### src/rtl/sync_timing_gen_pkg.sv
// sync_timing_pkg: shared state encoding and default timing constants for sync_timing_gen.
//   Holds the FSM state type, the horizontal defaults used as the generator's
//   parameter defaults, and vertical defaults for a companion vertical instance.
package sync_timing_pkg;
    typedef logic [1:0] state_t;
    // The two-bit encoding is ordered so that +1 walks the phase sequence and
    // wraps from FRONTPORCH back to PULSE.
    localparam state_t PULSE      = 2'd0;
    localparam state_t BACKPORCH  = 2'd1;
    localparam state_t ACTIVE     = 2'd2;
    localparam state_t FRONTPORCH = 2'd3;
    localparam int H_PULSE_CYC = 384;
    localparam int H_BP_CYC    = 192;
    localparam int H_PIX_COUNT = 128;
    localparam int H_PIX_DIV   = 20;
    localparam int H_FP_CYC    = 64;
    localparam int V_PULSE_CYC = 2;
    localparam int V_BP_CYC    = 33;
    localparam int V_PIX_COUNT = 96;
    localparam int V_PIX_DIV   = 1;
    localparam int V_FP_CYC    = 10;
endpackage

### src/rtl/sync_timing_gen_if.sv
// sync_timing_gen_if: signal bundle between a timing generator and its consumer.
//   en         advance enable (consumer -> generator)
//   sync       sync pulse
//   blank      1 outside the active phase
//   pix_addr   current pixel/line index
//   period_end one-cycle strobe on the last enabled front-porch cycle
//   pix_addr_la next-edge pixel address, only with SYNC_TIMING_LOOKAHEAD_EN
interface sync_timing_gen_if #(
    parameter int PIX_W = 7
);
    logic             en;
    logic             sync;
    logic             blank;
    logic [PIX_W-1:0] pix_addr;
    logic             period_end;
`ifdef SYNC_TIMING_LOOKAHEAD_EN
    logic [PIX_W-1:0] pix_addr_la;
`endif
    modport master (
        input  en,
        output sync, blank, pix_addr, period_end
`ifdef SYNC_TIMING_LOOKAHEAD_EN
        , output pix_addr_la
`endif
    );
    modport slave (
        output en,
        input  sync, blank, pix_addr, period_end
`ifdef SYNC_TIMING_LOOKAHEAD_EN
        , input pix_addr_la
`endif
    );
endinterface

### src/rtl/sync_timing_gen_phase_counter.sv
// phase_counter: enable-gated up-counter that clears after reaching a programmable terminal value.
//   clk, reset  clock and synchronous active-high reset
//   en_i        count enable
//   term_i      terminal count (last value before wrap)
//   cnt_o       current count
//   wrap_o      high on the enabled cycle at the terminal count
module phase_counter #(
    parameter int W = 9
) (
    input  logic         clk,
    input  logic         reset,
    input  logic         en_i,
    input  logic [W-1:0] term_i,
    output logic [W-1:0] cnt_o,
    output logic         wrap_o
);
    logic [W-1:0] cnt_q, cnt_d;
    assign wrap_o = en_i && (cnt_q == term_i);
    assign cnt_d  = wrap_o ? '0 : en_i ? cnt_q + 1'b1 : cnt_q;
    assign cnt_o  = cnt_q;
    always_ff @(posedge clk) begin
        if (reset) cnt_q <= '0;
        else       cnt_q <= cnt_d;
    end
endmodule

### src/rtl/sync_timing_gen.sv
// sync_timing_gen: four-phase sync/blanking timing generator with pixel-address counter.
//   clk, reset  clock and synchronous active-high reset
//   bus.en      advance enable; all state holds while low
//   bus.sync    SYNC_POL during PULSE, inverted elsewhere
//   bus.blank   low only during ACTIVE
//   bus.pix_addr current pixel index, 0 outside ACTIVE
//   bus.period_end strobe on the last enabled FRONTPORCH cycle
//   bus.pix_addr_la next-edge pixel address when SYNC_TIMING_LOOKAHEAD_EN is defined
module sync_timing_gen
    import sync_timing_pkg::*;
#(
    parameter int   PULSE_CYC = H_PULSE_CYC,
    parameter int   BP_CYC    = H_BP_CYC,
    parameter int   PIX_COUNT = H_PIX_COUNT,
    parameter int   PIX_DIV   = H_PIX_DIV,
    parameter int   FP_CYC    = H_FP_CYC,
    parameter logic SYNC_POL  = 1'b0,
    parameter int   CNT_W     = 9,
    parameter int   PIX_W     = 7
) (
    input logic               clk,
    input logic               reset,
    sync_timing_gen_if.master bus
);
    state_t           state_q, state_d;
    logic [PIX_W-1:0] pix_q, pix_d, pix_nx;
    logic [CNT_W-1:0] cyc, term;
    logic             wrap, last_pix;
    // In ACTIVE the phase counter acts as the pixel divider.
    assign term = (state_q == PULSE)     ? CNT_W'(PULSE_CYC - 1) :
                  (state_q == BACKPORCH) ? CNT_W'(BP_CYC - 1) :
                  (state_q == ACTIVE)    ? CNT_W'(PIX_DIV - 1) :
                                           CNT_W'(FP_CYC - 1);
    phase_counter #(.W(CNT_W)) u_cyc (
        .clk    (clk),
        .reset  (reset),
        .en_i   (bus.en),
        .term_i (term),
        .cnt_o  (cyc),
        .wrap_o (wrap)
    );
    assign last_pix = (pix_q == PIX_W'(PIX_COUNT - 1));
    // Address after the next enabled edge, independent of en so it can also
    // serve as the look-ahead output.
    assign pix_nx  = (state_q == ACTIVE && cyc == term) ? (last_pix ? '0 : pix_q + 1'b1) : pix_q;
    assign pix_d   = bus.en ? pix_nx : pix_q;
    assign state_d = !wrap ? state_q : (state_q == ACTIVE && !last_pix) ? ACTIVE : state_t'(state_q + 2'd1);
    always_ff @(posedge clk) begin
        if (reset) begin
            state_q <= PULSE;
            pix_q   <= '0;
        end else begin
            state_q <= state_d;
            pix_q   <= pix_d;
        end
    end
    assign bus.sync       = (state_q == PULSE) ? SYNC_POL : ~SYNC_POL;
    assign bus.blank      = (state_q != ACTIVE);
    assign bus.pix_addr   = pix_q;
    assign bus.period_end = wrap && (state_q == FRONTPORCH);
`ifdef SYNC_TIMING_LOOKAHEAD_EN
    assign bus.pix_addr_la = pix_nx;
`endif
endmodule

### src/flat_wrapper.sv
// flat-port wrapper written by rule: the top's interface ports become plain ports
module sync_timing_gen_flat import sync_timing_pkg::*;
#(
    parameter int   PULSE_CYC = H_PULSE_CYC,
    parameter int   BP_CYC    = H_BP_CYC,
    parameter int   PIX_COUNT = H_PIX_COUNT,
    parameter int   PIX_DIV   = H_PIX_DIV,
    parameter int   FP_CYC    = H_FP_CYC,
    parameter logic SYNC_POL  = 1'b0,
    parameter int   CNT_W     = 9,
    parameter int   PIX_W     = 7
)
  (clk, reset, bus_en, bus_sync, bus_blank, bus_pix_addr, bus_period_end);
  sync_timing_gen_if #(.PIX_W(PIX_W)) bus_i ();
  input logic clk;
  input logic reset;
  input wire logic [$bits(bus_i.en)-1:0] bus_en;
  output wire logic [$bits(bus_i.sync)-1:0] bus_sync;
  output wire logic [$bits(bus_i.blank)-1:0] bus_blank;
  output wire logic [$bits(bus_i.pix_addr)-1:0] bus_pix_addr;
  output wire logic [$bits(bus_i.period_end)-1:0] bus_period_end;
  assign bus_i.en = bus_en;
  assign bus_sync = bus_i.sync;
  assign bus_blank = bus_i.blank;
  assign bus_pix_addr = bus_i.pix_addr;
  assign bus_period_end = bus_i.period_end;
  sync_timing_gen #(.PULSE_CYC(PULSE_CYC), .BP_CYC(BP_CYC), .PIX_COUNT(PIX_COUNT), .PIX_DIV(PIX_DIV), .FP_CYC(FP_CYC), .SYNC_POL(SYNC_POL), .CNT_W(CNT_W), .PIX_W(PIX_W)) u_core (.clk(clk), .reset(reset), .bus(bus_i));
endmodule
### config.mk
export PLATFORM = asap7
export DESIGN_NAME = sync_timing_gen_flat
export DESIGN_NICKNAME = d
export VERILOG_FILES = /design/src/rtl/sync_timing_gen_pkg.sv /design/src/rtl/sync_timing_gen_if.sv /design/src/rtl/sync_timing_gen_phase_counter.sv /design/src/rtl/sync_timing_gen.sv /design/src/flat_wrapper.sv
export SDC_FILE = /design/constraint.sdc
export NUM_CORES = 1
export LEC_CHECK = 0
export BUFFER_PORTS_ARGS = -buffer_cell BUFx2_ASAP7_75t_R
export CORE_AREA = 2.5 2.5 10.3 10.5
export CORNER = TC
export DETAILED_ROUTE_END_ITERATION = 7
export DIE_AREA = 0 0 12.8 13
export PLACE_DENSITY_LB_ADDON = 0.15
export SLEW_MARGIN = 20
export SYNTH_ARGS = -nofsm -noshare
export SYNTH_HDL_FRONTEND = slang
export SYNTH_HIERARCHICAL = 1
export SYNTH_MINIMUM_KEEP_SIZE = 0
export SYNTH_SLANG_ARGS = --single-unit
### constraint.sdc
# times in ps, capacitances in fF
create_clock -name clk -period 285 [get_ports clk]
set_clock_uncertainty 20 [all_clocks]
set_input_delay 0 -clock clk [delete_from_list [all_inputs] [get_ports clk]]
set_output_delay 0 -clock clk [all_outputs]
set_load 0.5 [all_outputs]
# Yosys cells after proc, flatten, opt, wreduce, memory -nomap -nowiden
# Cells that the tools add are included.
[word_totals]
reg_bits = 18
input_bits = 3
out_inout_bits = 10
[op_classes]
addsub = 3
eq_ne = 6
mux = 6
n_reduce_logical = 8
[ops]
columns = ["cell", "n"]
rows = [
  ["2-to-1 mux 9 bit", 2],
  ["adder 9 x 1 -> 9 bit (second input constant)", 1],
  ["== test 9 bit", 1],
  ["adder 7 x 1 -> 7 bit (second input constant)", 1],
  ["== test 7 bit (second input constant)", 1],
  ["2-to-1 mux 7 bit", 1],
  ["2-to-1 mux 6 bit", 1],
  ["== test 2 bit (second input constant)", 2],
  ["logical AND 1 bit", 4],
  ["adder 2 x 1 -> 2 bit (second input constant)", 1],
  ["== test 2 x 1 -> 1 bit (second input constant)", 1],
  ["logical NOT 2 bit", 1],
  ["2-to-1 mux 2 bit", 1],
  ["!= test 2 bit (second input constant)", 1],
  ["AND reduction 2 bit", 1],
  ["OR reduction 2 bit", 1],
  ["logical NOT 1 bit", 1],
  ["2-to-1 mux 1 bit", 1],
]

# Logic depth before layout (Yosys ltp)
# Gate-level depths: netlist (run 1).
[depth]
depth_word = 7
ltp_mapped = 8

# Hierarchy
# The synthesis (run 1) kept the hierarchy.
[modules_own_cells]
columns = ["mod", "instances", "cells_per_inst", "area_each_um2"]
rows = [
  ["sync_timing_gen", 1, 81, 8.865],
  ["phase_counter", 1, 61, 8.661],
]

# Worst setup path before layout (run 1)
# OpenSTA, ideal clock, no wires.
[synth_path]
kind = "reg-to-reg"
startpoint = "register u_core.state_q[1]"
endpoint = "register u_core.state_q[1]"
setup_ps = 7.8
arrival_time_ps = 267.1
required_time_ps = 257.2
path_slack_ps = -9.9
stages_incl_launch_ff = 9
n_path_buf = 1
period_less_slack_ps = 294.9
cell_sequence = "DFFHQNx1 > INVx1 > NAND2x1 > XNOR2x1 > OR4x2 > NOR3x1 > AND3x1 > BUFx2 > NOR3x1"
[synth_via]
elab_chain_len = 6
elab_cells_between_ends = 11
classes_between = "add/sub: 1; eq/ne: 3; mux: 4; reduce/logical: 3"
[synth_rtl]
columns = ["item", "line_no", "rtl"]
rows = [
  ["from (decl)", "sync_timing_gen.sv:25", "state_t state_q, state_d;"],
  ["from (signal assigned)", "sync_timing_gen.sv:53", "state_q <= state_d;"],
  ["== test 2 bit", "sync_timing_gen.sv:32", "(state_q == ACTIVE) ? CNT_W'(PIX_DIV - 1) :"],
  ["2-to-1 mux 6 bit", "sync_timing_gen.sv:32", ""],
  ["2-to-1 mux 9 bit", "sync_timing_gen.sv:31", "(state_q == BACKPORCH) ? CNT_W'(BP_CYC - 1) :"],
  ["2-to-1 mux 9 bit *", "sync_timing_gen.sv:30", "assign term = (state_q == PULSE) ? CNT_W'(PULSE_CYC - 1) :"],
  ["== test 9 bit *", "sync_timing_gen_phase_counter.sv:18", "assign wrap_o = en_i && (cnt_q == term_i);"],
  ["logical AND 1 bit *", "sync_timing_gen_phase_counter.sv:18", ""],
  ["via u_core.wrap", "sync_timing_gen.sv:28", "logic wrap, last_pix;"],
]
# The timed path passes the listed nets; every way through them passes the cells marked *.
# A chain may end at the register's enable or synchronous reset.

# Worst setup path in the final report (run 1)
[layout_path]
startpoint = "register u_core.state_q[1]"
endpoint = "output bus_period_end"
[layout_via]
elab_chain_len = 7
elab_cells_between_ends = 10
classes_between = "eq/ne: 4; mux: 3; reduce/logical: 3"
[layout_rtl]
columns = ["item", "line_no", "rtl"]
rows = [
  ["== test 2 bit", "sync_timing_gen.sv:32", ""],
  ["2-to-1 mux 6 bit", "sync_timing_gen.sv:32", ""],
  ["2-to-1 mux 9 bit", "sync_timing_gen.sv:31", ""],
  ["2-to-1 mux 9 bit *", "sync_timing_gen.sv:30", ""],
  ["== test 9 bit *", "sync_timing_gen_phase_counter.sv:18", ""],
  ["logical AND 1 bit *", "sync_timing_gen_phase_counter.sv:18", ""],
  ["via u_core.wrap", "sync_timing_gen.sv:28", ""],
  ["logical AND 1 bit *", "sync_timing_gen.sv:60", "assign bus.period_end = wrap && (state_q == FRONTPORCH);"],
  ["to (decl)", "flat_wrapper.sv:21", "output wire logic [$bits(bus_i.period_end)-1:0] bus_period_end;"],
]
# Marks and branches as above.

==> load_flow_metrics.sql, run 1 <==
INSERT INTO impl_metrics (metric_group, metric, value, unit) VALUES
('synthesis', 'synth_compound_gate_area_share', '10.7', '%'),
('clocking', 'clk-insertion-delay-late', '47', 'ps'),
('placed_design', 'place.port_buffers', '12', ''),
('critical_path', 'cp_data_arrival_time', '293', 'ps'),
('floorplanning', 'dieArea', '166', 'sq um'),
('grt', 'gr-total-overflow', '0', ''),
('power_and_ir_drop', 'power.total', '0.134', 'mW'),
('drt', 'detailed_router_iteration_count_before_antenna_repair', '4', ''),
('synthesis', 'yosys.area_share.simple', '35.5', '%'),
('synthesis', 'synth.top_cells.by_count', 'INVx1_ASAP7_75t_R, DFFHQNx1_ASAP7_75t_R, OR3x1_ASAP7_75t_R, XNOR2x2_ASAP7_75t_R', ''),
('final_layout', 'stdcell_count', '239', ''),
('grt', 'global_route.usage.total', '2.74', '%'),
('drt', 'drt_drc_violations_left', '0', ''),
('floorplanning', 'floorplan.die.width', '12.8', 'um'),
('clocking', 'clock_tree.buffer_depth', '2', ''),
('final_layout', 'n_antenna_cell', '0', ''),
('timing', 'max_freq', '3.19', 'GHz'),
('synthesis', 'synthArstFlopShare', '0', '%'),
('grt', 'grt_max_degree', '11', ''),
('critical_path', 'cp_max_fo', '4', ''),
('final_layout', 'final_nets', '187', ''),
('synthesis', 'synth_largest_area_cell', 'DFFHQNx1_ASAP7_75t_R', ''),
('hold_path', 'hold_wc_path_type', 'in2reg', ''),
('synthesis', 'synth_top_area_share', '30.0', '%'),
('timing', 'max-slew-margin-rel', '81.5', '%'),
('final_layout', 'layout-drive-gt1-share', '45.4', '%'),
('synthesis', 'yosys.area_share.adder', '0', '%'),
('critical_path', 'setup.worst_path.class', 'reg2out', ''),
('timing', 'tightestPinTransition', '59.1', 'ps'),
('run_status', 'violations_in_the_final_reports', 'setup timing', ''),
('synthesis', 'synth_comb_area_leader', 'simple AND/OR/NAND/NOR gates', ''),
('drt', 'wl', '372', 'um'),
('timing', 'setup_violations', '7', ''),
('clocking', 'path_clk_slew', '34', 'ps'),
('synthesis', 'synth_area_leaders', 'DFFHQNx1_ASAP7_75t_R, INVx1_ASAP7_75t_R, XNOR2x2_ASAP7_75t_R, XNOR2x1_ASAP7_75t_R, AND2x4_ASAP7_75t_R', ''),
('timing', 'min_period_over_period', '110', '%'),
('synthesis', 'yosys.area_share.xor_xnor', '14.2', '%'),
('synthesis', 'avg_synthesized_cell_area', '0.123', 'sq um'),
('synthesis', 'synth.yosys.seq_area_share', '30.0', '%'),
('floorplanning', 'floorplan.initialDensity', '30.0', '%'),
('floorplanning', 'placement_rows', '28', ''),
('final_layout', 'syn2layout_area_growth', '30.5', '%'),
('clocking', 'clock_tree.root_cell', 'BUFx2_ASAP7_75t_R', ''),
('floorplanning', 'design.core.area', '58.4', 'sq um'),
('synthesis', 'synth.cell_area', '17.5', 'sq um'),
('placed_design', 'dp.cells', '216', ''),
('power_and_ir_drop', 'leakagePower', '23.6', 'nW'),
('drt', 'vias_per_cell', '5.66', ''),
('drt', 'vias', '1352', ''),
('synthesis', 'yosysWarnings', '34', ''),
('timing', 'final_critical_path_setup_slack', '-28.3', 'ps'),
('grt', 'global_route_wire_length_before_repair', '596', 'um'),
('clocking', 'cts_tree', 'done', ''),
('placed_design', 'place.gp.congestion', '0.527', ''),
('floorplanning', 'chip_height', '13', 'um'),
('synthesis', 'synth.lib_cells_used.distinct', '32', ''),
('timing', 'finalWorstPathRequiredPeriod', '313', 'ps'),
('power_and_ir_drop', 'pwr_density_cell', '5840', 'mW/mm^2'),
('timing', 'grt_setup_unrepaired', 'yes', ''),
('critical_path', 'cp-start-kind', 'flop', ''),
('drt', 'antenna_left', '0', ''),
('synthesis', 'yosys.cell_count.top_type', 'INVx1_ASAP7_75t_R', ''),
('clocking', 'clkSinkCount', '18', ''),
('run', 'drv_cap', '0', ''),
('drt', 'routed_len_inst', '1.56', 'um'),
('run_status', 'status', 'finished with violations', ''),
('grt', 'vias_in_the_first_global_route', '1216', ''),
('timing', 'finalHoldViolCount', '0', ''),
('synthesis', 'synth.ff_latch_count', '18', ''),
('synthesis', 'ys_dominant_reg_cell', 'DFFHQNx1_ASAP7_75t_R', ''),
('synthesis', 'syn-instance-count', '142', ''),
('floorplanning', 'pin_count', '13', ''),
('power_and_ir_drop', 'max-vdd-ir-drop', '1.63', 'mV'),
('critical_path', 'critical_path_required', '265', 'ps'),
('drt', 'initialDrtViolationCount', '56', ''),
('placed_design', 'detailed_place_hpwl', '283', 'um'),
('clocking', 'clock_tree.htree_level_count', '1', ''),
('clocking', 'cts_made_buffers', '3', ''),
('timing', 'report.final.slew_viol_count', '0', ''),
('critical_path', 'timing.critical_path.to_type', 'output port', '');
repair_timing:
item / in CTS / in global routing
setup buffers: 5 / 7
hold endpoints to repair: 11 / 0
gates cloned: 0 / 1
endpoints found under the setup margin: 3 / 12
resized for setup: 1 / 3
hold buffers: 7 / 0
pin swaps: 7 / 13
registers in the layout (all words and copies together), names as in the netlist:
| signal | cells |
|---|---|
| u_core/u_cyc/cnt_o | 9 |
| u_core/state_q | 2 |
| u_core/bus.pix_addr | 7 |
routing by layer:
layer,wire length [um],GRT usage (%),vias to the layer above,part of all wire [%]
M7,0,0,-,0
M6,0,0,0,0
M5,7,0.542,0,1.9
M4,27,1.41,11,7.3
M3,177,5.16,56,48
M2,159,6.17,736,43
M1,-,-,549,-
where the power goes:
part,internal (mW),switching (mW),leakage [nW]
Clock,0.0173,0.0254,0.341
Sequential,0.0752,0.00104,4.00
Combinational,0.00722,0.00734,19.2
Total,0.0997,0.0338,23.6
worst max-delay path, cell delays in order (launching register included):
cell and delay [ps]:
DFFHQNx1_ASAP7_75t_R 73, INVx2_ASAP7_75t_R 20, NAND2x2_ASAP7_75t_R 15, XNOR2x1_ASAP7_75t_R 22, OR4x2_ASAP7_75t_R 48, NOR3x1_ASAP7_75t_R 19, AND3x1_ASAP7_75t_R 30, BUFx3_ASAP7_75t_R 19
final timing paths:
| kind | start | endpoint | cells after the start | slack [ps] |
|---|---|---|---|---|
| worst max-delay path | u_core/state_q[1] | bus_period_end | 7 | -28 |
| worst max register to register | u_core/state_q[0] | u_core/state_q[0] | 10 | -19 |
| worst min-delay path | bus_en | u_core/u_cyc/cnt_o[4] | 5 | 5 |
| worst min register to register | u_core/bus.pix_addr[6] | u_core/bus.pix_addr[6] | 2 | 56 |
layout by cell type, fill, tap and decap left out, types with 3 or more instances in the layout:
cell | netlist | final
OR4x2_ASAP7_75t_R | 4 | 4
BUFx2_ASAP7_75t_R | 1 | 20
XNOR2x2_ASAP7_75t_R | 7 | 7
BUFx3_ASAP7_75t_R | 1 | 18
OR5x1_ASAP7_75t_R | 4 | 4
AND4x1_ASAP7_75t_R | 5 | 5
NOR2x1_ASAP7_75t_R | 3 | 3
DFFHQNx1_ASAP7_75t_R | 18 | 17
INVx1_ASAP7_75t_R | 32 | 31
OR3x1_ASAP7_75t_R | 7 | 7
XNOR2x1_ASAP7_75t_R | 6 | 6
OR2x2_ASAP7_75t_R | 3 | 3
AND3x2_ASAP7_75t_R | 4 | 4
AND3x1_ASAP7_75t_R | 5 | 5
AO21x1_ASAP7_75t_R | 5 | 5
OR4x1_ASAP7_75t_R | 5 | 5
TIEHIx1_ASAP7_75t_R | 1 | 3
AND2x4_ASAP7_75t_R | 6 | 8
area by class of cell:
type | count | area [sq um]
Fill cell | 304 | 35.5
Multi-Input combinational cell | 89 | 11.1
Sequential cell | 18 | 5.26
Timing Repair Buffer | 36 | 2.96
Tap cell | 56 | 1.63
Inverter | 33 | 1.49
Clock buffer | 4 | 0.335
Tie cell | 3 | 0.131
metrics by stage:
stage | area (sq um) | hold slack, ps | utilization (%) | TNS (ps) | setup slack, ps
after floorplan | 17.8 | -3.52 | - | 0 | 0.442
after global placement | 20.6 | 7.42 | 35.3 | 0 | 0.267
after detailed placement | 20.6 | 8.65 | 35.3 | -0.615 | -0.479
after CTS | 22.0 | 3.42 | 37.7 | -67.2 | -35.0
after global routing | 22.9 | 5.56 | 39.2 | -144 | -41.8
final | 22.9 | 5.27 | 39.2 | -62.2 | -28.3
cell families (layout without fill, tap and decap cells):
family / Yosys count / in the layout
other: 1 / 3
AO/OA/AOI/OAI: 14 / 15
XOR/XNOR: 15 / 15
AND/OR/NAND/NOR: 59 / 59
buffers and inverters: 35 / 73
flip-flops: 18 / 18
Note: power is estimated with default switching activity, not from simulation.
==> run 2: changes to the inputs <==
- CELL_PAD_IN_SITES_DETAIL_PLACEMENT: not set -> 0
- CELL_PAD_IN_SITES_GLOBAL_PLACEMENT: not set -> 1
- PLACE_DENSITY_LB_ADDON: 0.15 -> 0.1
- TNS_END_PERCENT: not set -> 1
==> run 2 against run 1 <==
  * The flow still finishes with violations (setup timing)
  * Combinational power fell by 8%
  * Critical path depth up 1
  * Die area unchanged
  * Clock power decreased by 7.5%
  * Non-clock buffer count fell by 4
  * Wire length is 3.0% lower
  * Register-to-register slack lost 6 ps
  * First-iteration DRC count is 29% lower
  * Via count down 3.9%
  * Critical path type unchanged
  * Largest power group unchanged
==> load_flow_metrics.sql, run 2 (same netlist as run 1, synthesis figures left out) <==
INSERT INTO impl_metrics (metric_group, metric, value, unit) VALUES
('run_status', 'status', 'finished with violations', ''),
('run_status', 'violations_in_the_final_reports', 'setup timing', ''),
('floorplanning', 'chip_height', '13', 'um'),
('placed_design', 'place_ws', '-0.904', 'ps'),
('critical_path', 'cell_class_contributing_the_biggest_share_of_worst_path_delay', 'simple AND/OR/NAND/NOR gates', ''),
('timing', 'max-slew-margin-rel', '81.0', '%'),
('drt', 'routed_len_inst', '1.54', 'um'),
('final_layout', 'final_common_cell', 'INVx1_ASAP7_75t_R', ''),
('power_and_ir_drop', 'p_seq_share', '59.2', '%'),
('floorplanning', 'floorplan.initialDensity', '30.0', '%'),
('floorplanning', 'floorplan.die.width', '12.8', 'um'),
('grt', 'global_route.usage.total', '2.70', '%'),
('drt', 'vias', '1299', ''),
('power_and_ir_drop', 'share_clk_of_total_power', '30.4', '%'),
('critical_path', 'cp-start-kind', 'flop', ''),
('clocking', 'path_clk_slew', '34', 'ps'),
('timing', 'final.setup.tns', '-191', 'ps'),
('timing', 'finalWorstPathRequiredPeriod', '316', 'ps'),
('critical_path', 'cp_data_arrival_time', '296', 'ps'),
('clocking', 'cts_tree', 'done', ''),
('critical_path', 'r2r.worst_path.cells', '8', ''),
('clocking', 'clk-insertion-delay-late', '46', 'ps'),
('drt', 'wl', '361', 'um'),
('critical_path', 'critical_path.cell_chain', 'BUFx3, INVx3, AND2x2, XNOR2x1, OR4x1, NOR3x2, AND3x1, BUFx3', ''),
('timing', 'min_period_over_period', '111', '%'),
('timing', 'max_freq', '3.17', 'GHz'),
('final_layout', 'number_of_flip_flops_under_the_largest_register_name', '9', ''),
('power_and_ir_drop', 'max-vdd-ir-drop', '1.70', 'mV'),
('critical_path', 'critical_path_required', '265', 'ps'),
('floorplanning', 'placement_rows', '28', ''),
('clocking', 'clkSinkCount', '18', ''),
('placed_design', 'place.port_buffers', '12', ''),
('final_layout', 'layout-drive-gt1-share', '43.8', '%'),
('final_layout', 'final_nets', '182', ''),
('grt', 'gr-total-overflow', '0', ''),
('drt', 'initialDrtViolationCount', '40', ''),
('final_layout', 'stdcell_count', '234', ''),
('timing', 'finalHoldViolCount', '0', ''),
('placed_design', 'detailed_place_hpwl', '279', 'um'),
('critical_path', 'timing.critical_path.to_type', 'output port', ''),
('drt', 'm3_wirelength', '165', 'um'),
('drt', 'dr_wl_m4', '28', 'um'),
('hold_path', 'holdPathStages', '5', ''),
('critical_path', 'timing.critical_path.slowest_cell_delay', '69', 'ps'),
('critical_path', 'cp_num_buf_inv', '3', ''),
('drt', 'detailed_router_iteration_count_before_antenna_repair', '2', ''),
('grt', 'global_route_wire_length_before_repair', '585', 'um'),
('timing', 'grt_setup_unrepaired', 'yes', ''),
('critical_path', 'setup.worst_path.class', 'reg2out', ''),
('final_layout', 'syn2layout_area_growth', '27.8', '%'),
('clocking', 'clock_tree.htree_level_count', '1', ''),
('critical_path', 'critical-path-top-cell-by-count', 'BUFx3_ASAP7_75t_R', ''),
('drt', 'antenna_left', '0', ''),
('final_layout', 'finalCoreUtilization', '38.4', '%'),
('critical_path', 'critical_path_depth', '8', ''),
('power_and_ir_drop', 'p_switching', '0.0332', 'mW'),
('timing', 'setup_violations', '11', ''),
('grt', 'vias_in_the_first_global_route', '1229', ''),
('timing', 'hold_slack', '4.05', 'ps'),
('clocking', 'clock_tree.root_cell', 'BUFx2_ASAP7_75t_R', ''),
('power_and_ir_drop', 'power.total', '0.130', 'mW'),
('placed_design', 'dpl-instance-area', '20.5', 'sq um'),
('critical_path', 'worst_path_max_delay_cell', 'DFFHQNx2_ASAP7_75t_R', ''),
('clocking', 'clock_tree.buffer_depth', '2', ''),
('timing', 'report.final.slew_viol_count', '0', ''),
('power_and_ir_drop', 'power_frac_comb', '10.4', '%'),
('hold_path', 'hold_wc_path_type', 'in2reg', ''),
('power_and_ir_drop', 'pwr_density_cell', '5790', 'mW/mm^2'),
('clocking', 'cts_made_buffers', '3', ''),
('power_and_ir_drop', 'leakagePower', '23.0', 'nW'),
('final_layout', 'n_antenna_cell', '0', ''),
('power_and_ir_drop', 'sw_frac_of_total', '25.6', '%'),
('floorplanning', 'pin_count', '13', ''),
('final_layout', 'commonest_cells_after_routing_fill_and_taps_aside', 'INVx1_ASAP7_75t_R, BUFx2_ASAP7_75t_R, DFFHQNx1_ASAP7_75t_R, BUFx3_ASAP7_75t_R', ''),
('final_layout', 'final_design_area_no_fill', '22.4', 'sq um'),
('drt', 'drt_drc_violations_left', '0', ''),
('timing', 'final_critical_path_setup_slack', '-30.6', 'ps'),
('floorplanning', 'design.core.area', '58.4', 'sq um'),
('power_and_ir_drop', 'int_power', '0.0964', 'mW'),
('placed_design', 'place.gp.congestion', '0.511', ''),
('critical_path', 'cp_max_fo', '3', ''),
('timing', 'tightestPinTransition', '60.9', 'ps'),
('drt', 'vias_per_cell', '5.55', ''),
('drt', 'wl_m2', '160', 'um'),
('run', 'drv_cap', '0', ''),
('floorplanning', 'dieArea', '166', 'sq um'),
('grt', 'grt_max_degree', '11', ''),
('placed_design', 'dp.cells', '215', '');
==> run 2: final cells by class <==
cell class | count | area, sq um
fillers | 319 | 36.0
multi-input cells | 88 | 10.8
flip-flops and latches | 18 | 5.26
repair buffers | 32 | 2.74
well taps | 56 | 1.63
inverters | 33 | 1.49
clock buffers | 4 | 0.292
tie cells | 3 | 0.131
==> run 2: tightest hold or removal path, stage by stage <==
cell,delay (ps)
BUFx2_ASAP7_75t_R,13
BUFx2_ASAP7_75t_R,16
BUFx2_ASAP7_75t_R,19
BUFx2_ASAP7_75t_R,25
NOR3x1_ASAP7_75t_R,14
==> run 2: repair_timing <==
action                                  in CTS  in global routing
gates resized for setup                      2                  4
cloned                                       0                  0
endpoints found under the setup margin       4                 13
pin swaps                                    7                  4
hold endpoints to repair                    11                  0
setup buffers                                7                  2
hold buffers                                 6                  0
==> run 2: final timing paths <==
path / start / endpoint / slack [ps]
max: u_core/state_q[0] / bus_period_end / -31
min: reset / u_core/state_q[1] / 4
max reg2reg: u_core/state_q[0] / u_core/u_cyc/cnt_o[8] / -25
min reg2reg: u_core/bus.pix_addr[6] / u_core/bus.pix_addr[6] / 57
==> run 2: metal layers <==
layer  vias to the layer above  global-route usage, %  share of wire [%]
M7                           -                      0                  0
M2                         708                   6.17                 44
M6                           0                      0                  0
M4                           6                   1.12                7.8
M1                         537                      -                  -
M5                           0                  0.690                1.7
M3                          48                   5.07                 46
==> run 2: power groups by stage <==
stage	combinational (mW)	clock, mW	sequential, mW
floorplan	0.00967	0	0.0799
global placement	0.0123	0	0.0801
detailed placement	0.0123	0	0.0801
CTS	0.0135	0.0392	0.0767
global route	0.0141	0.0426	0.0768
finish	0.0135	0.0395	0.0767
==> run 3: changes to the inputs <==
- CORE_AREA: 2.5 2.5 10.3 10.5 -> 1 1 8.8 9
- DIE_AREA: 0 0 12.8 13 -> 0 0 9.8 10
==> run 3 against run 2 <==
  * Utilization fell by 1.6 points
  * Cell count did not move
  * Largest cell class unchanged
  * Combinational power barely moved
  * Highest routed layer unchanged
  * Sequential cell count did not move
  * Worst setup slack got worse by 1.6 ps
  * The flow still finishes with violations (setup timing)
==> load_flow_metrics.sql, run 3 (same netlist as run 1, synthesis figures left out) <==
INSERT INTO impl_metrics (metric_group, metric, value, unit) VALUES
('floorplanning', 'floorplan.die.width', '9.80', 'um'),
('run_status', 'status', 'finished with violations', ''),
('run_status', 'violations_in_the_final_reports', 'setup timing', ''),
('final_layout', 'final_common_cell', 'INVx1_ASAP7_75t_R', ''),
('floorplanning', 'placement_rows', '29', ''),
('timing', 'finalWorstPathRequiredPeriod', '317', 'ps'),
('critical_path', 'setup.worst_path.class', 'reg2out', ''),
('critical_path', 'timing.critical_path.to_type', 'output port', ''),
('placed_design', 'place_ws', '-1.54', 'ps'),
('final_layout', 'number_of_flip_flops_under_the_largest_register_name', '9', ''),
('clocking', 'clock_tree.root_cell', 'BUFx2_ASAP7_75t_R', ''),
('power_and_ir_drop', 'max-vdd-ir-drop', '1.43', 'mV'),
('drt', 'vias', '1289', ''),
('floorplanning', 'design.core.area', '60.5', 'sq um'),
('floorplanning', 'dieArea', '98.0', 'sq um'),
('drt', 'drt_drc_violations_left', '0', ''),
('clocking', 'cts_made_buffers', '3', ''),
('grt', 'vias_in_the_first_global_route', '1252', ''),
('timing', 'grt_setup_unrepaired', 'yes', ''),
('final_layout', 'syn2layout_area_growth', '27.0', '%'),
('timing', 'hold_slack', '4.96', 'ps'),
('grt', 'groute.layer.m4.usage', '1.07', '%'),
('timing', 'final.setup.tns', '-215', 'ps'),
('clocking', 'clock_tree.buffer_depth', '2', ''),
('hold_path', 'worstHoldStart', 'bus_en', ''),
('drt', 'initialDrtViolationCount', '21', ''),
('placed_design', 'place.gp.congestion', '0.500', ''),
('grt', 'most_used_routing_layer_in_global_routing', 'M2', ''),
('clocking', 'clkSinkCount', '18', ''),
('drt', 'vias_per_cell', '5.51', ''),
('grt', 'grt_max_degree', '11', ''),
('critical_path', 'crit-reg2reg-launch', 'u_core/state_q[0]', ''),
('critical_path', 'cp-start-kind', 'flop', ''),
('timing', 'max-slew-margin-rel', '81.1', '%'),
('timing', 'report.final.slew_viol_count', '0', ''),
('clocking', 'clock_tree.htree_level_count', '1', ''),
('final_layout', 'commonest_cells_after_routing_fill_and_taps_aside', 'INVx1_ASAP7_75t_R, BUFx2_ASAP7_75t_R, DFFHQNx1_ASAP7_75t_R, BUFx3_ASAP7_75t_R', ''),
('run', 'drv_cap', '0', ''),
('critical_path', 'cp_data_arrival_time', '297', 'ps'),
('timing', 'min_period_over_period', '111', '%'),
('clocking', 'clk-insertion-delay-late', '46', 'ps'),
('clocking', 'path_clk_slew', '33', 'ps'),
('floorplanning', 'pin_count', '13', ''),
('floorplanning', 'chip_height', '10', 'um'),
('floorplanning', 'floorplan.initialDensity', '29.0', '%'),
('hold_path', 'hold_wc_path_type', 'in2reg', ''),
('timing', 'tightestPinTransition', '60.3', 'ps'),
('critical_path', 'timing.critical_path.slowest_cell_delay', '78', 'ps'),
('critical_path', 'worst_path_max_delay_cell', 'DFFHQNx2_ASAP7_75t_R', ''),
('critical_path', 'cp_num_buf_inv', '1', ''),
('power_and_ir_drop', 'power.total', '0.129', 'mW'),
('timing', 'finalHoldViolCount', '0', ''),
('critical_path', 'critPathLaunch', 'u_core/state_q[0]', ''),
('drt', 'detailed_router_iteration_count_before_antenna_repair', '3', ''),
('final_layout', 'final_nets', '180', ''),
('final_layout', 'finalCoreUtilization', '36.8', '%'),
('final_layout', 'stdcell_count', '234', ''),
('final_layout', 'n_antenna_cell', '0', ''),
('critical_path', 'cell_class_contributing_the_biggest_share_of_worst_path_delay', 'simple AND/OR/NAND/NOR gates', ''),
('drt', 'routed_len_inst', '1.45', 'um'),
('power_and_ir_drop', 'pwr_density_cell', '5790', 'mW/mm^2'),
('placed_design', 'dpl-instance-area', '20.7', 'sq um'),
('final_layout', 'layout-drive-gt1-share', '43.8', '%'),
('critical_path', 'cp_max_fo', '4', ''),
('grt', 'use_m2', '10.6', '%'),
('grt', 'gr-total-overflow', '0', ''),
('grt', 'global_route.usage.total', '4.52', '%'),
('critical_path', 'critical_path.cell_chain', 'AND2x4, XNOR2x2, OR4x1, NOR3x2, AND3x4, BUFx6f', ''),
('placed_design', 'detailed_place_hpwl', '264', 'um'),
('timing', 'max_freq', '3.15', 'GHz'),
('power_and_ir_drop', 'leakagePower', '22.1', 'nW'),
('grt', 'global_route_wire_length_before_repair', '569', 'um'),
('placed_design', 'place.port_buffers', '12', ''),
('grt', 'use_m3', '8.80', '%'),
('final_layout', 'final_design_area_no_fill', '22.2', 'sq um'),
('placed_design', 'dp.cells', '218', ''),
('drt', 'antenna_left', '0', ''),
('timing', 'setup_violations', '12', ''),
('drt', 'wl', '340', 'um'),
('clocking', 'cts_tree', 'done', ''),
('critical_path', 'critical_path_required', '265', 'ps'),
('timing', 'final_critical_path_setup_slack', '-32.1', 'ps');
-- run 3: changes by cell type in the layout (fill, tap and decap cells not counted), sizes merged --
cell	before	now
BUF	36	34
-- run 3: path summary, 6_finish.rpt --
path	end	slack, ps	cells after the start
max reg2reg	u_core/u_cyc/cnt_o[5]	-20	6
min reg2reg	u_core/bus.pix_addr[6]	57	2
max	bus_period_end	-32	6
min	u_core/u_cyc/cnt_o[4]	5	5
-- run 3: layout make-up --
cell class	count	area (sq um)
clock buffer	4	0.292
tie	3	0.131
multi-input combinational	88	11.0
sequential	18	5.26
fill	323	38.2
tap	58	1.69
inverter	33	1.49
timing repair buffer	30	2.42
-- run 3: layer usage --
metal	wire length [um]	share of wire, %
M2	161	47
M3	158	46
M4	12	3.5
M5	8	2.4
M6	0	0
M7	0	0
-- run 3: repair_timing --
action                                  4_1_cts  5_1_grt
hold endpoints to repair                     11        0
gates resized for setup                       4        0
setup buffers                                 3        2
hold buffers                                  7        0
pin swaps                                    13        3
endpoints found under the setup margin        4       12
-- run 3: power by group --
part	leakage (nW)	internal, mW	switching (mW)
sequential	4.00	0.0753	0.00103
clock	0.273	0.0144	0.0246
combinational	17.9	0.00663	0.00702
-- run 3: worst min-delay path, delay by kind of cell --
kind / cells / cell delay, ps
compound gates: 1 / 20
buf+inv: 2 / 36
simple gates: 2 / 34
